This design was run with modified .lib files in place of the original ASAP7 PDK's. Gate delays, capacitances and power were changed (see the excerpt below), so these are not the results of the original ASAP7. The PDK's .lef, .gds and wire RC files are unchanged.

$ cat config.mk
export PLATFORM = asap7
export DESIGN_NAME = ex_mem_stage
export DESIGN_NICKNAME = d
export VERILOG_FILES = /design/src/rtl/ex_mem_stage_pkg.sv /design/src/rtl/ex_mem_stage_branch_eval.sv /design/src/rtl/ex_mem_stage.sv
export SDC_FILE = /design/constraint.sdc
export NUM_CORES = 1
export LEC_CHECK = 0
export ABC_AREA = 1
export BC_NLDM_LIB_FILES = /design/modified/asap7sc7p5t_AO_RVT_FF_nldm_211120.lib /design/modified/asap7sc7p5t_INVBUF_RVT_FF_nldm_220122.lib /design/modified/asap7sc7p5t_OA_RVT_FF_nldm_211120.lib /design/modified/asap7sc7p5t_SIMPLE_RVT_FF_nldm_211120.lib /design/modified/asap7sc7p5t_SEQ_RVT_FF_nldm_220123.lib
export BUFFER_PORTS_ARGS = -buffer_cell BUFx4_ASAP7_75t_R
export CAP_MARGIN = 10
export CELL_PAD_IN_SITES_DETAIL_PLACEMENT = 0
export CELL_PAD_IN_SITES_GLOBAL_PLACEMENT = 2
export CORE_UTILIZATION = 30
export CORNER = BC
export CTS_CLUSTER_DIAMETER = 5
export DETAILED_ROUTE_END_ITERATION = 16
export PLACE_DENSITY_LB_ADDON = 0.25
export SLEW_MARGIN = 20
export SYNTH_ARGS = -nofsm -noshare
export SYNTH_HDL_FRONTEND = slang
export SYNTH_SLANG_ARGS = --single-unit
$ cat constraint.sdc
# times in ps, capacitances in fF
create_clock -name clk -period 226 [get_ports clk]
set_input_delay 22.6 -clock clk [delete_from_list [all_inputs] [get_ports clk]]
set_output_delay 22.6 -clock clk [all_outputs]
set_load 1 [all_outputs]
$ cat src/rtl/ex_mem_stage_pkg.sv
// Shared definitions for the EX/MEM pipeline register: branch and ALU
// encodings plus the packed flag layout.
package ex_mem_stage_pkg;

  localparam int unsigned WIDTH_DEF    = 32;
  localparam int unsigned REG_BITS_DEF = 5;

  // Branch condition selected by the decoder
  typedef enum logic [1:0] {
    BR_NONE = 2'b00,
    BR_EQ   = 2'b01,
    BR_NE   = 2'b10,
    BR_LT   = 2'b11
  } br_e;

  // ALU operation codes of the upstream ALU
  typedef enum logic [1:0] {
    ALU_NOR = 2'b00,
    ALU_SLT = 2'b01,
    ALU_ADD = 2'b10,
    ALU_SUB = 2'b11
  } alu_op_e;

  // Sticky condition codes, ordered {N,Z,V,C} to match the flags_q port
  typedef struct packed {
    logic n;
    logic z;
    logic v;
    logic c;
  } flags_t;

endpackage

$ cat src/rtl/ex_mem_stage_branch_eval.sv
// Combinational branch resolution from the ALU flags of the current EX op.
// LT is the signed comparison taken from a SUB result: N xor V.
module ex_mem_stage_branch_eval
  import ex_mem_stage_pkg::*;
(
  input  br_e  i_branch,
  input  logic i_z,
  input  logic i_n,
  input  logic i_v,
  output logic o_taken
);

  // Select the condition implied by the branch type
  always_comb begin
    // NOTE: a default ahead of the case keeps every path assigned, so no latch is inferred.
    o_taken = 1'b0;
    case (i_branch)
      BR_EQ:   o_taken = i_z;
      BR_NE:   o_taken = ~i_z;
      BR_LT:   o_taken = i_n ^ i_v;
      default: o_taken = 1'b0;
    endcase
  end

endmodule

$ cat src/rtl/ex_mem_stage.sv
// EX/MEM pipeline register. Captures the ALU result and EX control, resolves
// the branch, keeps sticky NZVC flags and an overflow-trap latch, and drives
// forwarding plus a single-cycle PC redirect.
// Edge priority: reset > flush > stall > load.
module ex_mem_stage
  import ex_mem_stage_pkg::*;
#(
  parameter int unsigned WIDTH    = WIDTH_DEF,
  parameter int unsigned REG_BITS = REG_BITS_DEF
) (
  input  logic                clk,
  input  logic                reset,
  input  logic                stall,
  input  logic                flush,
  input  logic                ex_valid,
  input  logic [WIDTH-1:0]    alu_out,
  input  logic                alu_carry,
  input  logic                alu_zero,
  input  logic                alu_ovf,
  input  logic                alu_neg,
  input  logic [WIDTH-1:0]    ex_storedata,
  input  logic [REG_BITS-1:0] ex_rd,
  input  logic                ex_regwrite,
  input  logic                ex_memread,
  input  logic                ex_memwrite,
  input  logic                ex_setflags,
  input  logic                ex_trap_ovf,
  input  logic [1:0]          ex_branch,
  input  logic [WIDTH-1:0]    ex_target,
  input  logic                trap_ack,
  output logic                mem_valid,
  output logic [WIDTH-1:0]    mem_aluresult,
  output logic [WIDTH-1:0]    mem_storedata,
  output logic [REG_BITS-1:0] mem_rd,
  output logic                mem_regwrite,
  output logic                mem_memread,
  output logic                mem_memwrite,
  output logic [REG_BITS-1:0] fwd_rd,
  output logic [WIDTH-1:0]    fwd_data,
  output logic [3:0]          flags_q,
  output logic                redirect,
  output logic [WIDTH-1:0]    redirect_pc,
  output logic                ovf_trap
);

  logic                r_valid;
  logic                r_regwrite;
  logic                r_memread;
  logic                r_memwrite;
  logic                r_br_taken;
  logic                r_redirect_done;
  logic [WIDTH-1:0]    r_aluresult;
  logic [WIDTH-1:0]    r_storedata;
  logic [REG_BITS-1:0] r_rd;
  logic [WIDTH-1:0]    r_target;
  flags_t              r_flags;
  logic                r_ovf_trap;

  logic w_load;
  logic w_trap;
  logic w_set_flags;
  logic w_taken;

  // A load happens only when neither flush nor stall is asserted
  assign w_load      = ~flush & ~stall;
  assign w_trap      = ex_valid & ex_trap_ovf & alu_ovf;
  assign w_set_flags = ex_valid & ex_setflags & ~w_trap;

  ex_mem_stage_branch_eval u_branch_eval (
    .i_branch (br_e'(ex_branch)),
    .i_z      (alu_zero),
    .i_n      (alu_neg),
    .i_v      (alu_ovf),
    .o_taken  (w_taken)
  );

  // Valid bit and control: flush inserts a bubble, stall holds, load captures
  always_ff @(posedge clk) begin
    // NOTE: non-blocking assignments so every register samples pre-edge values.
    if (reset) begin
      r_valid    <= 1'b0;
      r_regwrite <= 1'b0;
      r_memread  <= 1'b0;
      r_memwrite <= 1'b0;
      r_br_taken <= 1'b0;
    end else if (flush) begin
      r_valid    <= 1'b0;
      r_regwrite <= 1'b0;
      r_memread  <= 1'b0;
      r_memwrite <= 1'b0;
      r_br_taken <= 1'b0;
    end else if (!stall) begin
      r_valid    <= ex_valid;
      r_regwrite <= ex_regwrite & ~w_trap;
      r_memread  <= ex_memread;
      r_memwrite <= ex_memwrite & ~w_trap;
      r_br_taken <= w_taken;
    end
  end

  // Datapath capture; contents are irrelevant after a flush, so it simply holds
  always_ff @(posedge clk) begin
    if (reset) begin
      r_aluresult <= '0;
      r_storedata <= '0;
      r_rd        <= '0;
      r_target    <= '0;
    end else if (w_load) begin
      r_aluresult <= alu_out;
      r_storedata <= ex_storedata;
      r_rd        <= ex_rd;
      r_target    <= ex_target;
    end
  end

  // Sticky flags and overflow trap update only on a load; a new trap beats trap_ack
  always_ff @(posedge clk) begin
    if (reset) begin
      r_flags    <= '0;
      r_ovf_trap <= 1'b0;
    end else if (w_load) begin
      if (w_set_flags) begin
        r_flags <= '{n: alu_neg, z: alu_zero, v: alu_ovf, c: alu_carry};
      end
      if (w_trap) begin
        r_ovf_trap <= 1'b1;
      end else if (trap_ack) begin
        r_ovf_trap <= 1'b0;
      end
    end
  end

  // Remember that the redirect already fired so a stalled branch pulses once
  always_ff @(posedge clk) begin
    if (reset) begin
      r_redirect_done <= 1'b0;
    end else if (flush || !stall) begin
      r_redirect_done <= 1'b0;
    end else if (redirect) begin
      r_redirect_done <= 1'b1;
    end
  end

  assign mem_valid     = r_valid;
  assign mem_aluresult = r_aluresult;
  assign mem_storedata = r_storedata;
  assign mem_rd        = r_rd;
  assign mem_regwrite  = r_regwrite;
  assign mem_memread   = r_memread;
  assign mem_memwrite  = r_memwrite;
  assign fwd_rd        = (r_valid & r_regwrite & (r_rd != '0)) ? r_rd : '0;
  assign fwd_data      = r_aluresult;
  assign flags_q       = r_flags;
  assign redirect      = r_valid & r_br_taken & ~r_redirect_done;
  assign redirect_pc   = r_target;
  assign ovf_trap      = r_ovf_trap;

endmodule

$ cat asap7_excerpts/config.mk
# Excerpt of asap7/config.mk
# The design's config.mk overrides what is set with ?=.
export DONT_USE_CELLS          = *x1p*_ASAP7* *xp*_ASAP7*
export DONT_USE_CELLS          += SDF* ICG*
export IO_PLACER_H             ?= M4
export IO_PLACER_V             ?= M5
export MIN_ROUTING_LAYER       ?= M2
export MIN_CLK_ROUTING_LAYER   ?= M4
export MAX_ROUTING_LAYER       ?= M7
$ cat asap7_excerpts/tech.lef
# Excerpt of asap7/lef/asap7_tech_1x_201209.lef
LAYER M2
  TYPE ROUTING ;
  DIRECTION HORIZONTAL ;
  WIDTH 0.018 ;
  PITCH 0.045 0.036 ;
END M2
LAYER M3
  TYPE ROUTING ;
  DIRECTION VERTICAL ;
  PITCH 0.036 ;
  WIDTH 0.018 ;
END M3
LAYER M4
  TYPE ROUTING ;
  DIRECTION HORIZONTAL ;
  PITCH 0.048 ;
  WIDTH 0.024 ;
END M4
LAYER M5
  TYPE ROUTING ;
  DIRECTION VERTICAL ;
  PITCH 0.048 ;
  WIDTH 0.024 ;
END M5
LAYER M6
  TYPE ROUTING ;
  DIRECTION HORIZONTAL ;
  PITCH 0.064 ;
  WIDTH 0.032 ;
END M6
LAYER M7
  TYPE ROUTING ;
  DIRECTION VERTICAL ;
  PITCH 0.064 ;
  WIDTH 0.032 ;
  TYPE ROUTING ;
  DIRECTION VERTICAL ;
END M7
# Excerpt of asap7/lef/asap7sc7p5t_28_R_1x_220121a.lef
SITE asap7sc7p5t
  CLASS CORE ;
  SIZE 0.054 BY 0.270 ;
END asap7sc7p5t
$ cat asap7_excerpts/setRC.tcl
# Excerpt of asap7/setRC.tcl
# kohm/um and fF/um, for estimates until the routed wires are extracted.
set_layer_rc -layer M2 -resistance 4.62311E-02 -capacitance 1.84542E-01
set_layer_rc -layer M3 -resistance 3.63251E-02 -capacitance 1.53955E-01
set_layer_rc -layer M4 -resistance 2.03083E-02 -capacitance 1.89434E-01
set_layer_rc -layer M5 -resistance 1.93005E-02 -capacitance 1.71593E-01
set_layer_rc -layer M6 -resistance 1.18619E-02 -capacitance 1.76146E-01
set_layer_rc -layer M7 -resistance 1.25311E-02 -capacitance 1.47030E-01
set_wire_rc -signal -resistance 3.23151E-02 -capacitance 1.73323E-01
set_wire_rc -clock -resistance 5.13971E-02 -capacitance 1.44549E-01
$ cat asap7_excerpts/modified/cells.lib
/* modified .lib: these are not the original PDK's values */
/* Excerpt of the modified library that the flow read. Cells: for some kinds of gate, the type with
   the most instances after synthesis (run 1). Some cells of the worst setup path after layout (run
   1) are included. Some of that path's arcs have their delay table, with only the index points near
   the path's slews and loads. Further tables are examples, with their first few index points only.
   Units and nominal conditions, the same in each file, are given once. Everything else is left out.
   */
/* /design/modified/asap7sc7p5t_AO_RVT_FF_nldm_211120.lib (modified) */
library (asap7sc7p5t_AO_RVT_FF_nldm_211120) {
  delay_model : table_lookup;
  capacitive_load_unit (1,ff);
  leakage_power_unit : "1pW";
  time_unit : "1ps";
  voltage_unit : "1V";
  input_threshold_pct_fall : 50;
  input_threshold_pct_rise : 50;
  nom_voltage : 0.77;
  output_threshold_pct_fall : 50;
  output_threshold_pct_rise : 50;
  slew_lower_threshold_pct_fall : 10;
  slew_lower_threshold_pct_rise : 10;
  slew_upper_threshold_pct_fall : 90;
  slew_upper_threshold_pct_rise : 90;
  lu_table_template (delay_template_7x7_x1) {
    variable_1 : input_net_transition;
    variable_2 : total_output_net_capacitance;
  }
  cell (AOI21x1_ASAP7_75t_R) {
    area : 0.11664;
    leakage_power () {
      value : 162.393;
    }
    pin (Y) {
      direction : output;
      function : "(!A1 * !B) + (!A2 * !B)";
      timing () {
        related_pin : "A1";
        timing_sense : negative_unate;
        timing_type : combinational;
        cell_rise (delay_template_7x7_x1) {
          index_1 ("5, 10");
          index_2 ("0.36, 0.72, 1.44");
          values ( \
            "4.71483, 5.53345, 7.09321", \
            "5.4576, 6.36765, 7.95443" \
          );
        }
      }
    }
    pin (A1) {
      direction : input;
      capacitance : 1.62412;
      rise_capacitance : 1.6025;
      fall_capacitance : 1.62412;
    }
    pin (A2) {
      direction : input;
      capacitance : 1.4276;
      rise_capacitance : 1.42638;
      fall_capacitance : 1.4276;
    }
    pin (B) {
      direction : input;
      capacitance : 1.62652;
      rise_capacitance : 1.62652;
      fall_capacitance : 1.62326;
    }
  }
}
/* /design/modified/asap7sc7p5t_INVBUF_RVT_FF_nldm_220122.lib (modified) */
library (asap7sc7p5t_INVBUF_RVT_FF_nldm_211120) {
  lu_table_template (delay_template_7x7_x1) {
    variable_1 : input_net_transition;
    variable_2 : total_output_net_capacitance;
  }
  power_lut_template (power_template_7x7_x1) {
    variable_1 : input_transition_time;
    variable_2 : total_output_net_capacitance;
  }
  cell (BUFx2_ASAP7_75t_R) {
    area : 0.0729;
    leakage_power () {
      value : 197.441;
    }
    pin (Y) {
      direction : output;
      function : "A";
    }
    pin (A) {
      direction : input;
      capacitance : 0.8194;
      rise_capacitance : 0.8194;
      fall_capacitance : 0.818923;
    }
  }
  cell (BUFx4_ASAP7_75t_R) {
    area : 0.10206;
    pin (Y) {
      direction : output;
      function : "A";
      timing () {
        related_pin : "A";
        timing_sense : positive_unate;
        timing_type : combinational;
        cell_rise (delay_template_7x7_x1) {
          index_1 ("10, 20");
          index_2 ("2.88, 5.76");
          values ( \
            "19.298, 22.0019", \
            "22.3833, 25.002" \
          );
        }
      }
    }
    pin (A) {
      direction : input;
      capacitance : 0.826392;
      rise_capacitance : 0.826392;
      fall_capacitance : 0.825714;
    }
  }
  cell (INVx1_ASAP7_75t_R) {
    area : 0.04374;
    leakage_power () {
      value : 41.0964;
    }
    pin (Y) {
      direction : output;
      function : "!A";
      timing () {
        related_pin : "A";
        timing_sense : negative_unate;
        timing_type : combinational;
        cell_rise (delay_template_7x7_x1) {
          index_1 ("20, 40");
          index_2 ("2.88, 5.76");
          values ( \
            "24.5937, 36.2272", \
            "32.8043, 46.8312" \
          );
        }
      }
      internal_power () {
        related_pin : "A";
        rise_power (power_template_7x7_x1) {
          index_1 ("5, 10");
          index_2 ("0.72, 1.44");
          values ( \
            "0.241977, 0.249214", \
            "0.232982, 0.237338" \
          );
        }
      }
    }
    pin (A) {
      direction : input;
      capacitance : 0.827296;
      rise_capacitance : 0.82725;
      fall_capacitance : 0.827296;
    }
  }
}
/* /design/modified/asap7sc7p5t_OA_RVT_FF_nldm_211120.lib (modified) */
library (asap7sc7p5t_OA_RVT_FF_nldm_211120) {
  lu_table_template (delay_template_7x7_x1) {
    variable_1 : input_net_transition;
    variable_2 : total_output_net_capacitance;
  }
  power_lut_template (power_template_7x7_x1) {
    variable_1 : input_transition_time;
    variable_2 : total_output_net_capacitance;
  }
  cell (OA21x2_ASAP7_75t_R) {
    area : 0.10206;
    leakage_power () {
      value : 219.027;
    }
    pin (Y) {
      direction : output;
      function : "(A1 * B) + (A2 * B)";
      timing () {
        related_pin : "A1";
        timing_sense : positive_unate;
        timing_type : combinational;
        cell_rise (delay_template_7x7_x1) {
          index_1 ("5, 10");
          index_2 ("1.44, 2.88");
          values ( \
            "16.2535, 18.8833", \
            "17.7722, 20.4027" \
          );
        }
      }
      internal_power () {
        related_pin : "B";
        when : "(!A1 * A2)";
        rise_power (power_template_7x7_x1) {
          index_1 ("5, 10, 20");
          index_2 ("1.44, 2.88, 5.76");
          values ( \
            "0.291852, 0.305358, 0.320409", \
            "0.283921, 0.296531, 0.312382", \
            "0.277529, 0.286552, 0.292111" \
          );
        }
      }
    }
    pin (A1) {
      direction : input;
      capacitance : 0.803864;
      rise_capacitance : 0.793156;
      fall_capacitance : 0.803864;
    }
    pin (A2) {
      direction : input;
      capacitance : 0.843037;
      rise_capacitance : 0.843037;
      fall_capacitance : 0.842947;
    }
    pin (B) {
      direction : input;
      capacitance : 0.827217;
      rise_capacitance : 0.827217;
      fall_capacitance : 0.818028;
    }
  }
}
/* /design/modified/asap7sc7p5t_SIMPLE_RVT_FF_nldm_211120.lib (modified) */
library (asap7sc7p5t_SIMPLE_RVT_FF_nldm_250407) {
  lu_table_template (delay_template_7x7) {
    variable_1 : input_net_transition;
    variable_2 : total_output_net_capacitance;
  }
  cell (AND3x1_ASAP7_75t_R) {
    area : 0.08748;
    cell_leakage_power : 145.085;
    leakage_power () {
      value : 145.085;
    }
    pin (Y) {
      direction : output;
      function : "(A * B * C)";
      timing () {
        related_pin : "A";
        timing_sense : positive_unate;
        timing_type : combinational;
        cell_rise (delay_template_7x7) {
          index_1 ("40, 80, 160");
          index_2 ("0.72, 1.44");
          values ( \
            "30.4703, 33.9172", \
            "36.8035, 40.2859", \
            "45.6704, 49.3679" \
          );
        }
      }
    }
    pin (A) {
      direction : input;
      capacitance : 0.672922;
      rise_capacitance : 0.671995;
      fall_capacitance : 0.672922;
    }
    pin (B) {
      direction : input;
      capacitance : 0.63082;
      rise_capacitance : 0.63082;
      fall_capacitance : 0.619314;
    }
    pin (C) {
      direction : input;
      capacitance : 0.66478;
      rise_capacitance : 0.66478;
      fall_capacitance : 0.652482;
    }
  }
  cell (NAND2x1_ASAP7_75t_R) {
    area : 0.08748;
    cell_leakage_power : 171.604;
    leakage_power () {
      value : 171.604;
    }
    pin (Y) {
      direction : output;
      function : "(!A) + (!B)";
      timing () {
        related_pin : "A";
        timing_sense : negative_unate;
        timing_type : combinational;
        cell_rise (delay_template_7x7) {
          index_1 ("5, 10, 20");
          index_2 ("0.72, 1.44, 2.88");
          values ( \
            "10.3141, 12.9771, 18.1536", \
            "12.494, 15.1729, 20.3846", \
            "16.3514, 19.5389, 24.9561" \
          );
        }
      }
    }
    pin (A) {
      direction : input;
      capacitance : 1.55373;
      rise_capacitance : 1.55373;
      fall_capacitance : 1.50525;
    }
    pin (B) {
      direction : input;
      capacitance : 1.55599;
      rise_capacitance : 1.55367;
      fall_capacitance : 1.55599;
    }
  }
  cell (NOR2x1_ASAP7_75t_R) {
    area : 0.08748;
    cell_leakage_power : 83.4887;
    leakage_power () {
      value : 83.4887;
    }
    pin (Y) {
      direction : output;
      function : "(!A * !B)";
      timing () {
        related_pin : "A";
        timing_sense : negative_unate;
        timing_type : combinational;
        cell_rise (delay_template_7x7) {
          index_1 ("5, 10");
          index_2 ("0.72, 1.44");
          values ( \
            "6.10934, 7.81028", \
            "7.20671, 8.96194" \
          );
        }
      }
    }
    pin (A) {
      direction : input;
      capacitance : 1.35091;
      rise_capacitance : 1.30541;
      fall_capacitance : 1.35091;
    }
    pin (B) {
      direction : input;
      capacitance : 1.3692;
      rise_capacitance : 1.3692;
      fall_capacitance : 1.36677;
    }
  }
}
/* /design/modified/asap7sc7p5t_SEQ_RVT_FF_nldm_220123.lib (modified) */
library (asap7sc7p5t_SEQ_RVT_FF_nldm_220123) {
  lu_table_template (delay_template_7x7) {
    variable_1 : input_net_transition;
    variable_2 : total_output_net_capacitance;
  }
  power_lut_template (passive_power_template_7x1) {
    variable_1 : input_transition_time;
  }
  cell (DFFHQNx1_ASAP7_75t_R) {
    area : 0.2916;
    leakage_power () {
      value : 260.708;
    }
    pin (QN) {
      direction : output;
      function : "IQN";
      timing () {
        related_pin : "CLK";
        timing_sense : non_unate;
        timing_type : rising_edge;
        cell_fall (delay_template_7x7) {
          index_1 ("20, 40, 80");
          index_2 ("0.72, 1.44, 2.88");
          values ( \
            "37.1902, 40.8338, 46.721", \
            "41.2011, 44.8334, 50.7193", \
            "46.4753, 50.1108, 55.9934" \
          );
        }
      }
    }
    pin (CLK) {
      direction : input;
      capacitance : 0.709934;
      rise_capacitance : 0.703731;
      fall_capacitance : 0.709934;
      internal_power () {
        when : "(!D * !QN)";
        fall_power (passive_power_template_7x1) {
          index_1 ("5, 10, 20");
          values ( \
            "0.671543, 0.666122, 0.661298" \
          );
        }
      }
    }
    pin (D) {
      direction : input;
      capacitance : 0.845036;
      rise_capacitance : 0.845036;
      fall_capacitance : 0.842188;
    }
    ff (IQN,IQNN) {
      clocked_on : "CLK";
      next_state : "!D";
    }
  }
}
The following results are with the modified .lib, not the original.
Word-level counts from Yosys, hierarchy flattened
Index checks and enable logic that the tools add are counted.
- bits in registers: 112
- bits of input ports: 118
- logic and storage cells: 47
- equal/unequal tests: 3
- mux-type cells: 4
- bitwise gates (word level): 17
- reductions and logical operators: 8
- operators by type and width (operator ; number):
    bitwise AND 1 bit ; 11
    two-way mux 5 bit ; 1
    inverter 1 bit ; 5
    nonzero test 5 bit ; 1
    == test 2 bit, second input constant ; 2
    AND reduction 2 bit ; 2
    OR reduction 2 bit ; 2
    one-hot mux 1 bit (3 select lines) ; 1
    == test 2 x 1 -> 1 bit, second input constant ; 1
    two-way mux 1 bit ; 2
    nonzero test 2 bit ; 1
    zero test 1 bit ; 1
    logical OR 1 bit ; 1
    XOR 1 bit ; 1

Depth between registers and ports, before layout
Gate-level depths: netlist (run 1).
- depth after elaboration: 5
- gate-level depth with buffers: 6
- depth with buffers taken out: 4

Modules after synthesis
From an unflattened synthesis (run 1), not the netlist that was laid out.
- cells, all modules: 552
- area total of the unflattened synthesis: 72.623 µm²
- modules (own cells, without submodules) (module ; instances ; cells an instance ; area an instance (µm²)):
    ex_mem_stage ; 1 ; 542 ; 71.719
    ex_mem_stage_branch_eval ; 1 ; 10 ; 0.904

Worst setup path after synthesis (run 1)
Ideal clock, no wire load.
- path type: input-to-reg
- start: input port reset
- end: register r_aluresult[0] (netlist: fwd_data[0])
- setup time: 15.4 ps
- data arrival time: 120.3 ps
- data required time: 210.6 ps
- slack: 90.2 ps
- stages: 6
- cell sequence: BUFx6f -> INVx4 -> BUFx12f -> BUFx4f -> OA21x2 -> OA21x2
- RTL lines (element ; RTL line ; text):
    start: declaration ; ex_mem_stage.sv:12 ; input logic reset,
    end signal: assignment ; ex_mem_stage.sv:109 ; r_aluresult <= alu_out;
    end: declaration ; ex_mem_stage.sv:52 ; logic [WIDTH-1:0] r_aluresult;

Worst setup path after layout (run 1)
- start: register r_regwrite (netlist: mem_regwrite)
- end: output port fwd_rd[2]
- longest elaborated chain between the ends: 3
- RTL lines (element ; RTL line ; text):
    start: declaration ; ex_mem_stage.sv:47 ; logic r_regwrite;
    start signal: assignment ; ex_mem_stage.sv:94 ; r_regwrite <= ex_regwrite & ~w_trap;
    bitwise AND 1 bit (2 in series) ; ex_mem_stage.sv:151 ; assign fwd_rd = (r_valid & r_regwrite & (r_rd != '0)) ? r_rd : '0;
    two-way mux 5 bit ; ex_mem_stage.sv:151 ;
    end: declaration ; ex_mem_stage.sv:38 ; output logic [REG_BITS-1:0] fwd_rd,
No other way between the ends.

Cells and area after synthesis (run 1), for the excerpt's cell types
- instances and area (cell ; number ; area of all instances (µm²)):
    OA21x2 ; 205 ; 20.922
    INVx1 ; 119 ; 5.205
    DFFHQNx1 ; 112 ; 32.659
    BUFx2 ; 41 ; 2.989
    NOR2x1 ; 14 ; 1.225
    AOI21x1 ; 6 ; 0.700
    AND3x1 ; 6 ; 0.525
    NAND2x1 ; 6 ; 0.525
    other types (12) ; 44 ; 5.992
    total ; 553 ; 70.742

Cell delays on the worst setup path of the routed design (run 1)
Loads are pin plus wire capacitance. Wire resistance can move a delay away from a plain table lookup.
- path type: reg-to-output
- clock arrival at the launching flip-flop: 56.0 ps
- arcs (cell ; pins ; edge in and out ; wire delay to the input (ps) ; input slew (ps) ; output load (fF) ; cell delay (ps)):
    DFFHQNx1 ; CLK -> QN ; rise -> fall ; 0.0 ; 31.0 ; 2.37 ; 46.8
    INVx1 ; A -> Y ; fall -> rise ; 0.1 ; 23.1 ; 5.00 ; 34.2
    AND3x1 ; A -> Y ; rise -> rise ; 0.8 ; 53.4 ; 1.01 ; 34.0
    BUFx4 ; A -> Y ; rise -> rise ; 0.1 ; 15.1 ; 1.17 ; 19.3
- data arrival time: 191.4 ps
- data required time: 203.4 ps
- slack: 12.0 ps

The following results are with the modified .lib, not the original.
==> impl_metrics.json, run 1 <==
{
  "finalSetupTns_ps": 0,
  "powerDensity_mw_per_mm2": 16200,
  "rows": 56,
  "drive_gt1_share_pct": 72.7,
  "crit_slowest_cell": "DFFHQNx1",
  "gp_congestion": 0.548,
  "p_int_mw": 1.27,
  "p_clk_share_pct": 29.4,
  "detail-route-antenna-nets": 0,
  "crit_buf_inv": 2,
  "p_total_mw": 1.83,
  "start_util_pct": 30.6,
  "drt_pass1_iterations": 2,
  "grt_max_degree": 47,
  "rsz0062_at_grt": "no",
  "maxSlewHeadroom_pct": 68.5,
  "wl_m3_um": 823,
  "drt_iter0_markers": 56,
  "ys_seq_elements": 112,
  "n_antenna_cell": 0,
  "synth_fa_ha_area_share_pct": 0,
  "wl_m2_um": 769,
  "wl_m4_um": 212,
  "stdcell_area_um2": 113,
  "cts_root_buffer": "BUFx4",
  "final.period_utilization_pct": 94.7,
  "wire_per_inst_um": 1.73,
  "setup_viol": 0,
  "synth_xor_area_share_pct": 0,
  "worst_slew_pin_slew_ps": 101,
  "required_ps": 203,
  "dpl.hpwl_um": 1380,
  "nets": 1103,
  "worst_setup_path_start_kind": "flop",
  "clkTransAtPathRegs_ps": 31,
  "p_sw_mw": 0.561,
  "synthCells": 553,
  "vias_per_cell": 5.66,
  "vias": 6239,
  "synth_comb_area_leader": "compound AO/OA/AOI/OAI gates",
  "vdd_drop_max_mv": 4.73,
  "tritoncts": "built",
  "port_buffers": 265,
  "drc": 0,
  "yosys.area_share.simple_pct": 3.67,
  "dieHeight_um": 17.4,
  "postSynthAreaPerCell_um2": 0.128,
  "overflow": 0,
  "holdCritPathClass": "input port to flop",
  "cts_made_buffers": 9,
  "rrSetupSlack_ps": 118,
  "fin_ws_ps": 12.0,
  "hold_viol_final": 0,
  "grt_pass1_wl_um": 3010,
  "utilization_pct": 49.1,
  "dp_slack_ps": 39.0,
  "p_leak_nw": 145,
  "drt_wl_total_um": 1900,
  "synth_area_um2": 70.7,
  "critPathKind": "flop to output pin",
  "place_inst": 872,
  "instances_no_fill": 1102,
  "htree_num_levels": 3,
  "grt_pass1_vias": 6253,
  "yosys_warnings": 1,
  "swShare_pct": 30.6,
  "cp_top_family": "buffers and inverters",
  "ioPinCount": 266,
  "synth_compound_gate_area_share_pct": 33.2,
  "grtUsageTotal_pct": 7.68,
  "power_frac_comb_pct": 29.7,
  "synth_cell_types": 20,
  "status": "finished, final reports clean",
  "layout-area-overhead-vs-synth_pct": 60.2,
  "crit_chain": "INVx1 -> AND3x1 -> BUFx4",
  "synthesis.nets": 671,
  "numClockSinks": 112,
  "max_stage_delay_ps": 47,
  "worst_clock_skew_ps": 0.774,
  "max-cap-violations": 0,
  "core-area_um2": 231,
  "yosysSeqAreaShare_pct": 46.2,
  "drv_slew": 0,
  "cts.path.max_buffers": 2,
  "critical_path_arrival_ps": 191,
  "layout_min_cycle_time_ps": 214,
  "dieArea_um2": 301,
  "crit_fanout": 6,
  "clock_latency_ps": 56,
  "holdWs_ps": 2.76,
  "endpoint_kind": "output pin",
  "die_x_um": 17.4,
  "seq_power_share_pct": 40.9,
  "post_dp_cell_area_um2": 95.5,
  "timing.fmax_mhz": 4670
}
==> worst min-delay path, stage by stage <==
cell and delay, ps:
BUFx2 10, BUFx4 22, AO31x2 14, NOR2x1 5
==> worst paths after layout <==
check             cells past startpoint           to          from
setup / recovery                      3    fwd_rd[2]  mem_regwrite
hold / removal                        4   flags_q[0]         reset
setup reg to reg                      3  fwd_data[7]   fwd_data[7]
hold reg to reg                       1  mem_memread   mem_memread
==> sequential cells by signal, indices dropped and copies added, names as in the netlist <==
register	flops
mem_memread	1
mem_storedata	32
mem_valid	1
r_redirect_done	1
mem_memwrite	1
mem_rd	5
ovf_trap	1
mem_regwrite	1
redirect_pc	32
flags_q	4
fwd_data	32
r_br_taken	1
==> routing by layer <==
| metal | part of all wire [%] | GRT usage (%) | up-vias |
|---|---|---|---|
| M1 | - | - | 2573 |
| M2 | 40 | 17.3 | 3149 |
| M3 | 43 | 14.2 | 389 |
| M4 | 11 | 3.50 | 124 |
| M5 | 5.0 | 2.82 | 4 |
| M6 | 0 | 0 | 0 |
| M7 | 0 | 0 | - |
==> power by group through the flow <==
stage / sequential (mW) / combinational (mW) / clock (mW)
5_1_grt: 0.753 / 0.566 / 0.571
6_report: 0.750 / 0.544 / 0.538
3_5_place_dp: 0.776 / 0.459 / 0
3_3_place_gp: 0.776 / 0.457 / 0
4_1_cts: 0.750 / 0.533 / 0.549
2_1_floorplan: 0.775 / 0.286 / 0
==> cells in the mapped netlist <==
cell type	n	share of area, %
AOI211x1	1	0.25
NOR2x1	14	1.7
BUFx4f	14	2.3
AOI21x1	6	0.99
AO21x1	4	0.49
OAI21x1	1	0.16
NOR2x2	1	0.21
AND2x2	2	0.25
BUFx2	41	4.2
BUFx6f	12	2.5
INVx1	119	7.4
AO31x2	4	1.3
INVx3	1	0.10
AND3x1	6	0.74
OAI22x1	2	0.41
BUFx12f	1	0.37
NAND2x1	6	0.74
DFFHQNx1	112	46
OA21x2	205	30
INVx4	1	0.12
==> kinds of logic (layout without fill, tap and decap cells) <==
group,after synthesis,in the layout
AOI/OAI and AO/OA,223,223
buffers and inverters,189,626
DFF,112,112
and+or+nand+nor,29,29
==> layout by cell type, fill, tap and decap left out, drive strengths merged, types with 2 or more instances in the layout <==
cell type | Yosys | final
AND2 | 2 | 2
AND3 | 6 | 6
AO21 | 4 | 4
AO31 | 4 | 4
AOI21 | 6 | 6
BUF | 68 | 501
DFFHQN | 112 | 112
INV | 121 | 124
NAND2 | 6 | 6
NOR2 | 15 | 15
OA21 | 205 | 205
OAI22 | 2 | 2
==> layout make-up <==
| cell class | instances | area, um2 |
|---|---|---|
| multi-input combinational | 252 | 26.1 |
| timing repair buffer | 489 | 43.8 |
| tap | 112 | 3.27 |
| clock buffer | 12 | 1.59 |
| sequential | 112 | 32.7 |
| inverter | 121 | 5.39 |
| fill | 1189 | 118 |
| clock inverter | 4 | 0.612 |
==> what timing repair did <==
action,4_1_cts,5_1_grt
endpoints found under the setup margin,0,6
hold buffers,179,35
endpoints found under the hold margin,111,20
gates resized for setup,0,1
setup buffers,0,0
No activity file was read; power rests on OpenSTA's default activity.
==> run 2, diff against run 1 <==
Settings changed: ABC_AREA 1 to default.
The following results are with the modified .lib, not the original.
==> run 2 against run 1 <==
First-iteration DRC count increased by 110%. Clock power fell by 2%. Total power shrank 7.6%. Design area is 14% lower. Critical path type unchanged.
==> impl_metrics.json, run 2 <==
{
  "status": "finished, final reports clean",
  "wl_m4_um": 260,
  "worst_setup_path_start_kind": "flop",
  "endpoint_kind": "output pin",
  "synth_top_area_share_pct": 47.5,
  "crit_start": "mem_valid",
  "start_util_pct": 30.8,
  "htree_num_levels": 3,
  "core-area_um2": 224,
  "setup_viol": 0,
  "dpl.hpwl_um": 1440,
  "timing.fmax_mhz": 5150,
  "p_total_mw": 1.69,
  "cts_resized": 0,
  "holdWs_ps": 2.96,
  "power_frac_comb_pct": 24.5,
  "worst_clock_skew_ps": 1.07,
  "grt_pass1_vias": 5484,
  "yosysSeqAreaShare_pct": 47.5,
  "max-cap-violations": 0,
  "vias": 5703,
  "vias_per_cell": 6.42,
  "powerDensity_mw_per_mm2": 17300,
  "cp_top_family": "buffers and inverters",
  "seq_power_share_pct": 44.4,
  "port_buffers": 265,
  "ioPinCount": 266,
  "layout_min_cycle_time_ps": 194,
  "hold_viol_final": 0,
  "postSynthAreaPerCell_um2": 0.126,
  "min_from": "alu_carry",
  "n_antenna_cell": 0,
  "crit_slowest_cell": "DFFHQNx1",
  "cts_made_buffers": 9,
  "rsz0062_at_grt": "no",
  "synth_most_common_cell": "INVx1",
  "numClockSinks": 112,
  "wl_m2_um": 792,
  "detail-route-antenna-nets": 0,
  "synth_area_leaders": "DFFHQNx1 47%, OA211x2 18%, OR3x1 13%",
  "grtUsageTotal_pct": 7.87,
  "dieArea_um2": 294,
  "layout_common_cells": "274 x BUFx4, 113 x INVx1, 112 x DFFHQNx1",
  "synth_area_um2": 68.8,
  "overflow": 0,
  "cts_root_buffer": "BUFx4",
  "critical_path_arrival_ps": 172,
  "crit_fanout": 3,
  "drt_pass1_iterations": 4,
  "drive_gt1_share_pct": 54.8,
  "async_flop_share_pct": 0,
  "maxSlewHeadroom_pct": 74.5,
  "ys_seq_elements": 112,
  "synthesis.nets": 663,
  "stdcell_area_um2": 97.9,
  "synth_common_cells": "113 x INVx1, 112 x DFFHQNx1, 105 x OA211x2",
  "yosysTopAreaCell": "DFFHQNx1",
  "drc": 0,
  "cts.path.max_buffers": 2,
  "p_int_mw": 1.19,
  "vdd_drop_max_mv": 4.92,
  "clkTransAtPathRegs_ps": 31,
  "finalSetupTns_ps": 0,
  "clock_latency_ps": 53,
  "final.period_utilization_pct": 86.0,
  "worst_slew_pin_slew_ps": 81.6,
  "swShare_pct": 29.7,
  "critPathKind": "flop to output pin",
  "postCtsSetupBuffers": 0,
  "synthCells": 545,
  "fin_ws_ps": 31.6,
  "required_ps": 203,
  "nets": 891,
  "layout_commonest_cell": "BUFx4",
  "drv_slew": 0,
  "instances_no_fill": 888,
  "drt_iter0_markers": 120,
  "drt_wl_total_um": 1930,
  "grt_pass1_wl_um": 2960,
  "p_leak_nw": 124,
  "dieHeight_um": 17.1,
  "crit_chain": "INVx1 -> AND3x1 -> BUFx4",
  "holdCritPathClass": "input port to flop",
  "dp_slack_ps": 42.5,
  "p_sw_mw": 0.502,
  "grt_max_degree": 74,
  "synth_cell_types": 24,
  "rr_startpoint": "r_br_taken",
  "top_layer": "M5",
  "layout-area-overhead-vs-synth_pct": 42.3,
  "utilization_pct": 43.8,
  "rows": 55,
  "post_dp_cell_area_um2": 94.6,
  "wl_m3_um": 767,
  "tritoncts": "built",
  "synthFlopType": "DFFHQNx1",
  "cts_hold_buf": 18,
  "die_x_um": 17.1,
  "gp_congestion": 0.552,
  "p_clk_share_pct": 31.2,
  "place_inst": 854,
  "max_stage_delay_ps": 42,
  "crit_buf_inv": 2,
  "wire_per_inst_um": 2.17,
  "yosys_warnings": 1
}
==> run 2: changes by cell type after synthesis, moves of 8 or more <==
cell     change
OA21x2     -203
OA211x2    +105
OR3x1      +102
BUFx2       +22
BUFx4f       -9
BUFx6f       -9
NOR2x1       -8
==> run 2: logic make-up (layout without fill, tap and decap cells) <==
logic type / count (synthesis) / count (layout) / share of synthesized area [%]
DFF: 112 / 112 / 47.5
buffers and inverters: 191 / 424 / 16.2
AOI/OAI and AO/OA: 119 / 119 / 20.3
and+or+nand+nor: 122 / 122 / 15.8
xor gates and xnor gates: 1 / 1 / 0.233
==> run 2: cell type report <==
cell class	count	area [um2]
fillers	1105	126
clock buffers	14	1.79
flip-flops and latches	112	32.7
clock inverters	2	0.204
multi-input cells	242	25.0
well taps	110	3.21
inverters	114	5.03
repair buffers	294	30.0
==> run 2: routing by layer <==
metal / GRT usage [%] / up-vias
M7: 0 / -
M6: 0 / 0
M5: 3.22 / 0
M4: 5.19 / 125
M3: 13.1 / 403
M2: 17.7 / 2930
M1: - / 2245
==> run 2: final timing paths <==
| path | to | slack, ps | cells after the start |
|---|---|---|---|
| min | flags_q[0] | 3 | 3 |
| max | redirect | 32 | 3 |
| min reg2reg | mem_memread | 51 | 2 |
| max reg2reg | r_br_taken | 106 | 4 |
==> run 2: power groups by stage <==
stage	registers, mW	logic (mW)	clock network (mW)
after floorplan	0.775	0.226	0
after global placement	0.777	0.410	0
after detailed placement	0.776	0.410	0
after CTS	0.751	0.418	0.535
after global routing	0.753	0.432	0.557
final	0.751	0.414	0.527
==> run 2: worst reg2reg max path, stage by stage, from the launching register on <==
cell and delay, ps:
DFFHQNx1 40, INVx1 18, AND3x1 30, AO211x2 15
BUFx2 12
==> run 3, diff against run 2 <==
==> constraint.sdc (replaced) <==
# times in ps, capacitances in fF
create_clock -name clk -period 226 [get_ports clk]
set_input_delay 11.3 -clock clk [delete_from_list [all_inputs] [get_ports clk]]
set_output_delay 11.3 -clock clk [all_outputs]
set_load 1 [all_outputs]
The following results are with the modified .lib, not the original.
==> run 3 against run 2 <==
Flip-flop and latch count unchanged. Total power up 2.6%. Combinational power up 11%. Highest routed layer unchanged.
==> impl_metrics.json, run 3 (synthesized netlist as in run 2, its figures left out) <==
{
  "status": "finished, final reports clean",
  "start_util_pct": 30.8,
  "finalSetupTns_ps": 0,
  "powerDensity_mw_per_mm2": 16500,
  "nets": 995,
  "use_m4_pct": 4.08,
  "layout_min_cycle_time_ps": 183,
  "dieHeight_um": 17.1,
  "worst_clock_skew_ps": 0.521,
  "rows": 55,
  "critPathKind": "flop to output pin",
  "drt_wl_total_um": 1990,
  "clock_latency_ps": 54,
  "grt_pass1_wl_um": 3130,
  "crit_chain": "INVx1 -> AND3x1 -> BUFx4",
  "final.period_utilization_pct": 80.9,
  "numClockSinks": 112,
  "p_leak_nw": 134,
  "htree_num_levels": 3,
  "ioPinCount": 266,
  "postCtsSetupBuffers": 0,
  "n_antenna_cell": 0,
  "setup_viol": 0,
  "clkTransAtPathRegs_ps": 29,
  "timing.fmax_mhz": 5470,
  "core-area_um2": 224,
  "vias": 6218,
  "endpoint_kind": "output pin",
  "tritoncts": "built",
  "rsz0062_at_grt": "no",
  "drive_gt1_share_pct": 60.1,
  "crit_slowest_cell": "DFFHQNx1",
  "max-cap-violations": 0,
  "worst_setup_path_start_kind": "flop",
  "dieArea_um2": 294,
  "port_buffers": 265,
  "cts_made_buffers": 9,
  "maxSlewHeadroom_pct": 65.3,
  "vdd_drop_max_mv": 4.77,
  "drt_iter0_markers": 113,
  "overflow": 0,
  "wire_per_inst_um": 2.00,
  "cts_root_buffer": "BUFx4",
  "grt_pass1_vias": 6019,
  "holdWs_ps": 2.64,
  "m2_usage_pct": 19.2,
  "hold_viol_final": 0,
  "die_x_um": 17.1,
  "required_ps": 215,
  "detail-route-antenna-nets": 0,
  "drv_slew": 0,
  "drt_pass1_iterations": 4,
  "grtUsageTotal_pct": 8.19,
  "vias_per_cell": 6.27,
  "worst_slew_pin_slew_ps": 111,
  "nFillCells": 1152,
  "drc": 0,
  "crit_fanout": 3,
  "max_stage_delay_ps": 43,
  "dpl.hpwl_um": 1450,
  "critical_path_arrival_ps": 172,
  "grt_util_m3_pct": 14.0,
  "top_usage_layer": "M2",
  "layout-area-overhead-vs-synth_pct": 53.3,
  "utilization_pct": 47.1,
  "holdCritPathClass": "input port to flop",
  "layout_commonest_cell": "BUFx4",
  "gp_congestion": 0.547,
  "layout_common_cells": "274 x BUFx4, 124 x BUFx2, 113 x INVx1",
  "grt_max_degree": 74,
  "cts.path.max_buffers": 2
}
## run 3: cell count changes in the layout (fill, tap and decap cells not counted)
| cell | previous run | this run |
|---|---|---|
| BUFx2 | 20 | 124 |
## run 3: cell type report
class | count | area (um2) | area share (%)
multi-input combinational | 242 | 25.0 | 23.7
inverter | 114 | 5.03 | 4.77
timing repair buffer | 398 | 37.6 | 35.6
clock inverter | 2 | 0.204 | 0.194
sequential | 112 | 32.7 | 31.0
clock buffer | 14 | 1.79 | 1.70
tap | 110 | 3.21 | 3.04
## run 3: critical path, delay by kind of cell, from the launching register on
family,cells,cell delay (ps)
flip-flops,1,43
buffers and inverters,2,43
AND/OR/NAND/NOR,1,31
## run 3: power breakdown
group          switching, mW  total [mW]  internal, mW
clock network          0.325       0.528         0.203
registers             0.0166       0.751         0.734
logic                  0.176       0.458         0.282
total                  0.517        1.74          1.22
## run 3: worst paths after layout
kind | slack, ps | cells after the start | endpoint | start
worst min register to register | 54 | 2 | ovf_trap | ovf_trap
worst max register to register | 106 | 3 | r_redirect_done | mem_valid
worst max-delay path | 43 | 3 | redirect | mem_valid
worst min-delay path | 3 | 3 | mem_storedata[23] | ex_storedata[23]
## run 3: per-stage QoR
stage | power, mW | area (um2) | std cells | setup WS (ps)
final | 1.74 | 105 | 992 | 43.2
after global routing | 1.79 | 105 | 992 | 34.5
after CTS | 1.75 | 105 | 988 | 38.9
after detailed placement | 1.19 | 94.6 | 854 | 50.9
after global placement | 1.19 | 94.6 | 854 | 52.0
after floorplan | 1.00 | 68.8 | 545 | 106
## run 3: per-layer routing
metal  share of wire, %  wire length [um]  up-vias
M7                    0                 0        -
M6                    0                 0        0
M5                  5.0                99        0
M4                   11               228      124
M3                   42               831      456
M2                   42               829     3185
M1                    -                 -     2453
## run 3: repair_timing
| action | in CTS | in global routing |
|---|---|---|
| hold buffers | 118 | 4 |
| hold endpoints to repair | 101 | 4 |
| gates resized for setup | 0 | 0 |
| setup endpoints to repair | 0 | 0 |
